## src/rtl/alu_control_seq.sv

```systemverilog
// Registered ALU control decoder with a built-in multiply/divide issue sequencer.
// Optional macro ALU_CTRL_SHIFT_EN adds sll/srl/sra decode for R-type functs.
module alu_control_seq #(
   parameter int CTRL_W    = 4,
   parameter int MD_CYCLES = 32
) (
   input  logic              clk,
   input  logic              rst,
   input  logic              in_valid,
   output logic              in_ready,
   input  logic [1:0]        ALU_op,
   input  logic [5:0]        funct,
   output logic              out_valid,
   output logic [CTRL_W-1:0] control_out,
   output logic              illegal,
   output logic              md_start,
   output logic [1:0]        md_op,
   output logic              md_busy
);

   localparam int CNT_W = $clog2(MD_CYCLES + 1);

   typedef enum logic {IDLE, MD_BUSY} state_t;

   state_t           r_state;
   logic [CNT_W-1:0] r_cnt;
   logic             r_out_valid;
   logic             r_illegal;
   logic [3:0]       r_ctrl;
   logic             r_md_start;
   logic [1:0]       r_md_op;

   state_t           w_state_nxt;
   logic [CNT_W-1:0] w_cnt_nxt;
   logic             w_out_valid_nxt;
   logic             w_illegal_nxt;
   logic [3:0]       w_ctrl_nxt;
   logic             w_md_start_nxt;
   logic [1:0]       w_md_op_nxt;

   logic [3:0]       w_code;
   logic             w_legal;
   logic             w_is_md;
   logic             w_accept;

   // Pure decode of the presented op; only consumed on an accept edge.
   always_comb begin
      w_code  = 4'b0010;
      w_legal = 1'b1;
      w_is_md = 1'b0;
      case (ALU_op)
         2'b00: w_code = 4'b0010;
         2'b01: w_code = 4'b0110;
         2'b11: w_code = 4'b0000;
         default: begin
            casez (funct)
               6'b100000, 6'b100001: w_code = 4'b0010;
               6'b100010, 6'b100011: w_code = 4'b0110;
               6'b100100:            w_code = 4'b0000;
               6'b100101:            w_code = 4'b0001;
               6'b100111:            w_code = 4'b1100;
               6'b101010, 6'b101011: w_code = 4'b0111;
               6'b0110??: begin
                  w_code  = 4'b1111;
                  w_is_md = 1'b1;
               end
`ifdef ALU_CTRL_SHIFT_EN
               6'b000000:            w_code = 4'b1000;
               6'b000010:            w_code = 4'b1001;
               6'b000011:            w_code = 4'b1010;
`endif
               default:              w_legal = 1'b0;
            endcase
         end
      endcase
   end

   assign w_accept = in_valid && (r_state == IDLE);

   always_comb begin
      w_state_nxt     = r_state;
      w_cnt_nxt       = r_cnt;
      w_ctrl_nxt      = r_ctrl;
      w_md_op_nxt     = r_md_op;
      w_md_start_nxt  = 1'b0;
      w_out_valid_nxt = w_accept;
      w_illegal_nxt   = w_accept && !w_legal;
      case (r_state)
         IDLE: begin
            if (w_accept) begin
               // Illegal functs report but leave the control word untouched.
               if (w_legal) w_ctrl_nxt = w_code;
               if (w_is_md) begin
                  w_md_start_nxt = 1'b1;
                  w_md_op_nxt    = funct[1:0];
                  w_cnt_nxt      = CNT_W'(MD_CYCLES - 1);
                  w_state_nxt    = MD_BUSY;
               end
            end
         end
         MD_BUSY: begin
            if (r_cnt == '0) w_state_nxt = IDLE;
            else             w_cnt_nxt   = r_cnt - 1'b1;
         end
         default: w_state_nxt = IDLE;
      endcase
   end

   always_ff @(posedge clk) begin
      if (rst) begin
         r_state     <= IDLE;
         r_cnt       <= '0;
         r_out_valid <= 1'b0;
         r_illegal   <= 1'b0;
         r_ctrl      <= 4'b0010;
         r_md_start  <= 1'b0;
         r_md_op     <= 2'b00;
      end else begin
         r_state     <= w_state_nxt;
         r_cnt       <= w_cnt_nxt;
         r_out_valid <= w_out_valid_nxt;
         r_illegal   <= w_illegal_nxt;
         r_ctrl      <= w_ctrl_nxt;
         r_md_start  <= w_md_start_nxt;
         r_md_op     <= w_md_op_nxt;
      end
   end

   assign md_busy     = (r_state == MD_BUSY);
   assign in_ready    = !md_busy;
   assign out_valid   = r_out_valid;
   assign illegal     = r_illegal;
   assign control_out = CTRL_W'(r_ctrl);
   assign md_start    = r_md_start;
   assign md_op       = r_md_op;

endmodule

```

## config.mk

```make
export PLATFORM = asap7
export DESIGN_NAME = alu_control_seq
export DESIGN_NICKNAME = d
export VERILOG_FILES = /design/src/rtl/alu_control_seq.sv
export SDC_FILE = /design/constraint.sdc
export NUM_CORES = 1
export LEC_CHECK = 0
export BUFFER_PORTS_ARGS = -buffer_cell BUFx4_ASAP7_75t_R
export CORE_MARGIN = 1
export CORE_UTILIZATION = 58
export CORNER = WC
export CTS_CLUSTER_DIAMETER = 50
export CTS_CLUSTER_SIZE = 40
export DETAILED_ROUTE_END_ITERATION = 6
export PLACE_DENSITY_LB_ADDON = 0.15
export SYNTH_ARGS = -nofsm -noshare
export SYNTH_HDL_FRONTEND = slang
export SYNTH_SLANG_ARGS = --single-unit
```

## constraint.sdc

```tcl
# times in ps, capacitances in fF
create_clock -name clk -period 780 [get_ports clk]
set_clock_uncertainty 5 [all_clocks]
set_input_delay 156 -clock clk [delete_from_list [all_inputs] [get_ports clk]]
set_output_delay 156 -clock clk [all_outputs]
set_load 2 [all_outputs]
```

Yosys cells after proc, flatten, opt, wreduce, memory -nomap -nowiden
Cells that the tools add are included.
{"block": "totals", "ff_bits": 16, "latch_bits": 0, "ramBits": 0, "mem_bits_ro": 0, "in_bits": 11, "output_inout_bits": 11, "wordCells": 52, "mem_count": 0}
{"block": "op_classes", "n_addsub": 1, "n_mul": 0, "div_mod_pow": 0, "order_cmp": 0, "eq_ne": 15, "n_shift": 0, "mux": 14, "bitwise_logic": 1, "n_reduce_logical": 14}
{"cell": "$eq 6x6->1 const B", "count": 9}
{"cell": "$pmux 4 s6", "count": 1}
{"cell": "$mux 6", "count": 3}
{"cell": "$pmux 4 s3", "count": 1}
{"cell": "$pmux 6 s2", "count": 1}
{"cell": "$reduce_or 10->1", "count": 1}
{"cell": "$reduce_and 3->1", "count": 3}
{"cell": "$mux 1", "count": 7}
{"cell": "$logic_not 6->1", "count": 1}
{"cell": "$ne 2x2->1 const B", "count": 3}
{"cell": "$reduce_or 2->1", "count": 3}
{"cell": "$sub 6x1->6 const B", "count": 1}
{"cell": "$eq 4x3->1 const B", "count": 1}
{"cell": "$reduce_or 3->1", "count": 1}
{"cell": "$eq 2x1->1 const B", "count": 1}
{"cell": "$eq 2x2->1 const B", "count": 1}
{"cell": "$logic_and 1x1->1", "count": 2}
{"cell": "$logic_not 1->1", "count": 2}
{"cell": "$logic_not 2->1", "count": 1}
{"cell": "$pmux 1 s2", "count": 1}
{"cell": "$not 1->1", "count": 1}

Longest topological paths before layout
Gate-level depths: netlist of the first run.
{"block": "depth", "depth_word": 6, "mapped_depth": 8, "ltp_nobuf": 6}

Worst setup path after synthesis of the first run
OpenSTA, ideal clock, no wires.
{"block": "synth_path", "kind": "input -> register", "startpoint": "input port funct[4]", "endpoint": "register r_cnt[0]", "setup_time_ps": 26.8, "arrival_time_ps": 441.9, "t_required_ps": 748.2, "path_slack_ps": 306.3, "path_stages": 8, "n_path_buf": 2, "path_cell_list": "INVx1 > OR4x2 > OR3x1 > BUFx6f > AND2x4 > NAND2x1 > OA211x2 > BUFx6f"}
{"block": "synth_between", "elab_chain_len": 5}
{"element": "start, declared", "line_no": "12", "rtl": "input logic [5:0] funct,"}
{"element": "$eq 4x3->1", "line_no": "56", "rtl": "casez (funct)"}
{"element": "$mux 1", "line_no": "56"}
{"element": "$mux 1", "line_no": "51", "rtl": "case (ALU_op)"}
{"element": "$ne 2x2->1 (no line)"}
{"element": "$reduce_and 3->1 (no line)"}
{"element": "end signal, assigned", "line_no": "120", "rtl": "r_cnt <= w_cnt_nxt;"}
{"element": "end, declared", "line_no": "26", "rtl": "logic [CNT_W-1:0] r_cnt;"}
Every way passes these cells.
A chain may end at the register's enable or synchronous reset.

Final worst setup path of the first run
{"block": "layout_path", "startpoint": "register r_state (netlist: md_busy)", "endpoint": "output port md_busy"}
{"element": "start, declared", "line_no": "25", "rtl": "state_t r_state;"}
{"element": "start signal, assigned", "line_no": "119", "rtl": "r_state <= w_state_nxt;"}
{"element": "end, declared", "line_no": "18", "rtl": "output logic md_busy"}
No word-level cell between the ends.

==> flow_summary.yaml, run 1 <==
routing:
  drt_first_pass_iters: 3
  final_antenna_net_count: 0
  drt_iter0_drc: 20
  wl_um: 204
  drc: 0
  vias: 916
  avgViaCountPerCell: 5.834
  avgRoutedWirePerCell_um: 1.299
floorplanning:
  rows: 17
  core_um2: 21.56
  die_area_um2: 45.64
  fp.dieW_um: 6.756
  io_pins: 22
  start_util_pct: 60.85
  die_h_um: 6.756
logic_synthesis:
  synth.ff_latch_count: 16
  synth_cells: 106
  syn_nets: 117
  synth_warnings: 1
  postSynthAreaPerCell_um2: 0.1238
  synth-seq-area-share_pct: 35.56
  netlist_area_um2: 13.12
  synth_cell_types: 29
clocking:
  cts_hold_buf: 0
  clk_latency_ps: 65
  tritoncts: "done"
  cts-root-buf: "BUFx2"
  postCtsSetupBuffers: 0
  clk_pin_slew_ps: 45
  cts.sinks: 16
  cts_resized: 0
  htreeDepth: 1
  clockBufferDepth: 2
  cts_buffers: 3
pwr:
  ir_worst_vdd_uv: 1340
  p_leak_nw: 215.1
  cellPowerDensity_nw_per_um2: 2291
timing:
  drv_slew: 0
  relSlewSlack_pct: 61.71
  fmax_mhz: 2043
  tightest_slew_ps: 122.5
  fin_crit_ps: 489.5
  hold_viol_final: 0
  final.period_utilization_pct: 62.75
  fin_tns_setup_ps: 0
  rsz0062_at_grt: "false"
  setup_viol: 0
placed_design:
  place.gp.congestion: 0.4991
  port_buffers: 21
  placedInstanceArea_um2: 15.40
  post-dp-hpwl_um: 165.9
critical_path:
  startpoint: "md_busy"
  rr_startpoint: "md_busy"
  path_class: "reg2out"
  startpoint_type: "flip-flop"
  required_ps: 619
  endpoint_kind: "output port"
  worstPathArrival_ps: 328
  crit_path_max_fanout: 10
final_layout:
  final.fill_count: 124
  final_util_pct: 72.95
  multi_input_area_um2: 6.736
  seqCellArea_um2: 4.666
  drive_gt1_share_pct: 40.65
  fin_area_um2: 15.73
  areaGrowthSynthToFinish_pct: 19.89
  nNetsFinal: 135
  antennaDiodeCount: 0
grt:
  grt_pass1_wl_um: 344
  grt_pass1_vias: 863
  grt_start_max_net_pins: 13
  gr-total-overflow: 0
  track_usage_pct: 6.145
run_status:
  status: "completed"
worst_hold_path:
  min_path_type: "reg2reg"
  min_from: "r_cnt[5]"
job:
  max_cap_viol_count: 0
==> cells in the final DEF, fill, tap and decap left out, drive strengths merged <==
master	n
AND4	1
NOR2	3
OA21	5
AOI21	2
AOI211	2
NAND2	10
INV	19
AO32	1
AO21	7
AND2	8
OR4	3
BUF	25
AOI221	2
NAND3	1
AND3	5
OA211	6
XOR2	1
OR3	3
AO221	1
DFFHQN	16
OAI21	2
==> cells in the mapped netlist, drive strengths merged <==
cell type | n | share of area (%)
AND2 | 8 | 5.8
AND3 | 5 | 3.3
AND4 | 1 | 0.78
AO21 | 7 | 4.8
AO221 | 1 | 1.1
AO32 | 1 | 0.89
AOI21 | 2 | 1.8
AOI211 | 2 | 2.7
AOI221 | 2 | 3.1
BUF | 8 | 6.6
DFFHQN | 16 | 36
INV | 19 | 6.6
NAND2 | 10 | 7.1
NAND3 | 1 | 1.2
NOR2 | 3 | 2.0
OA21 | 5 | 3.9
OA211 | 6 | 5.3
OAI21 | 2 | 1.8
OR3 | 3 | 2.0
OR4 | 3 | 2.6
XOR2 | 1 | 1.2
==> flip-flops by register name, indices dropped and copies added (netlist names) <==
signal	count
r_cnt	6
out_valid	1
md_busy	1
control_out	4
illegal	1
md_start	1
md_op	2
==> final timing paths <==
| path | endpoint | slack, ps | cells after the start |
|---|---|---|---|
| max reg2reg | r_cnt[4] | 384 | 5 |
| min reg2reg | r_cnt[5] | 88 | 2 |
| min | r_cnt[5] | 88 | 2 |
| max | md_busy | 291 | 2 |
==> final cells by class <==
cell class	count	area share (%)
tap	34	6.302
timing repair buffer	21	13.62
inverter	19	5.468
clock buffer	4	2.132
multi-input combinational	63	42.82
sequential	16	29.66
==> metal layers <==
metal / track usage (%) / wire length, µm
M7: 0 / 0
M6: 0 / 0
M5: 3.350 / 14
M4: 3.369 / 22
M3: 10.11 / 82
M2: 13.81 / 85
==> through the flow <==
stage / setup slack (ps) / total power [mW] / hold slack [ps] / std cells
finish: 290.5 / 0.03605 / 88.35 / 157
global route: 270.0 / 0.03723 / 90.67 / 157
CTS: 289.6 / 0.03630 / 89.16 / 157
detailed placement: 245.1 / 0.02594 / 88.92 / 153
global placement: 253.1 / 0.02589 / 88.45 / 153
floorplan: 306.3 / 0.02391 / 83.45 / 106
==> worst max-delay path: stages, from the launching register on <==
cell      delay, ps
DFFHQNx1        133
INVx1            65
BUFx4            64
==> kinds of logic after synthesis <==
logic type | Yosys count | share of synthesized area (%)
xor gates and xnor gates | 1 | 1.222
buffers and inverters | 27 | 13.11
and+or+nand+nor | 34 | 24.78
DFF | 16 | 35.56
AOI/OAI and AO/OA | 28 | 25.33
==> where the power goes <==
group | total [mW] | internal [mW] | switching (mW)
Sequential | 0.0196 | 0.0194 | 0.000209
Clock | 0.0109 | 0.00490 | 0.00605
Combinational | 0.00546 | 0.00272 | 0.00257
Total | 0.0360 | 0.0270 | 0.00882
Note: power is estimated with default switching activity, not from simulation.
==> run 2: changes to the inputs <==
Settings changed: CORE_UTILIZATION 58 to 54.
Clock period 780 ps to 490 ps, I/O delays scaled along.
==> flow_summary.yaml, run 2 (synthesis gave the netlist of run 1 again) <==
routing:
  wl_m2_um: 95
  drt_iter0_drc: 25
  final_antenna_net_count: 0
  drt_first_pass_iters: 3
  avgViaCountPerCell: 5.682
  wl_m4_um: 12
  wl_m3_um: 85
  vias: 892
  avgRoutedWirePerCell_um: 1.306
  drc: 0
  wl_um: 205
final_layout:
  drive_gt1_share_pct: 40.65
  antennaDiodeCount: 0
  largest_reg_flops: 6
  final_common_cell: "BUFx4"
  final_cell_count_no_fill: 157
  areaGrowthSynthToFinish_pct: 19.56
  final_cell_mix: "21 x BUFx4, 18 x INVx1, 16 x DFFHQNx1, 9 x NAND2x1, 7 x AND2x2"
  top_register: "r_cnt"
  fin_area_um2: 15.69
  nNetsFinal: 136
  final_util_pct: 70.33
floorplanning:
  core_um2: 22.31
  die_area_um2: 48.01
  rows: 17
  start_util_pct: 58.82
  fp.dieW_um: 6.929
  die_h_um: 6.929
  io_pins: 22
pwr:
  ir_worst_vdd_uv: 1626
  p_leak_nw: 214.7
  cellPowerDensity_nw_per_um2: 3427
placed_design:
  port_buffers: 21
  dp.cells: 154
  placedInstanceArea_um2: 15.47
  post-dp-hpwl_um: 169.4
  place.gp.congestion: 0.4889
critical_path:
  worstPathArrival_ps: 327
  endpoint: "md_busy"
  endpoint_kind: "output port"
  required_ps: 387
  worstRegToRegCells: 5
  rr_startpoint: "md_busy"
  startpoint: "md_busy"
  regToRegEndpoint: "r_cnt[4]"
  crit_path_max_fanout: 10
  regToRegSetupSlack_ps: 120
  path_class: "reg2out"
  startpoint_type: "flip-flop"
grt:
  track_usage_pct: 5.701
  grt_pass1_vias: 911
  grt_pass1_wl_um: 362
  gr-total-overflow: 0
  grt_start_max_net_pins: 13
clocking:
  cts_resized: 0
  cts.sinks: 16
  htreeDepth: 1
  clockBufferDepth: 2
  clk_pin_slew_ps: 42
  cts_hold_buf: 0
  tritoncts: "done"
  clk_latency_ps: 63
  postCtsSetupBuffers: 0
  cts-root-buf: "BUFx2"
  cts_buffers: 3
job:
  max_cap_viol_count: 0
timing:
  fin_crit_ps: 430.1
  fmax_mhz: 2325
  hold_viol_final: 0
  drv_slew: 0
  relSlewSlack_pct: 60.83
  setup_viol: 0
  rsz0062_at_grt: "false"
  tightest_slew_ps: 125.4
  fin_tns_setup_ps: 0
  final.period_utilization_pct: 87.77
worst_hold_path:
  min_path_type: "in2reg"
  hold_depth: 2
  min_from: "rst"
run_status:
  status: "completed"
[run 2: cell count changes in the layout (fill, tap and decap cells not counted)]
cell,before,now
BUFx4f,1,0
BUFx2,3,4
[run 2: metrics by stage]
stage                     total power [mW]  setup slack (ps)  hold slack (ps)
after floorplan                    0.03795             74.26            83.45
after global placement             0.04109             48.48            86.66
after detailed placement           0.04117             43.91            88.21
after CTS                          0.05399             53.58            51.83
after global routing               0.05503             40.95            50.72
final                              0.05377             59.91            52.14
[run 2: how the worst min path moves through the flow]
stage | endpoint
floorplan | r_cnt[5]
global placement | r_cnt[5]
detailed placement | r_cnt[5]
CTS | md_start
global route | md_start
finish | md_start
[run 2: power by group]
part | total, mW | leakage, nW | switching (mW) | internal (mW)
combinational | 0.00859 | 170 | 0.00409 | 0.00433
clock | 0.0139 | 2.83 | 0.00896 | 0.00494
sequential | 0.0313 | 41.7 | 0.000344 | 0.0309
[run 2: worst max-delay path, stage by stage (launching register included)]
cell and delay (ps):
DFFHQNx1 134, INVx1 65, BUFx4 64
[run 2: layer usage]
layer | GRT usage, % | share of wire (%)
M3 | 9.818 | 41
M2 | 13.29 | 46
M5 | 2.890 | 5.9
M4 | 2.144 | 5.9
M7 | 0 | 0
M6 | 0 | 0
[run 2: final cells by class]
| type | instances | area (µm²) |
|---|---|---|
| Multi-Input combinational cell | 63 | 6.736 |
| Clock buffer | 3 | 0.2187 |
| Sequential cell | 16 | 4.666 |
| Tap cell | 34 | 0.9914 |
| Timing Repair Buffer | 22 | 2.216 |
| Inverter | 19 | 0.8602 |
| Fill cell | 127 | 6.619 |
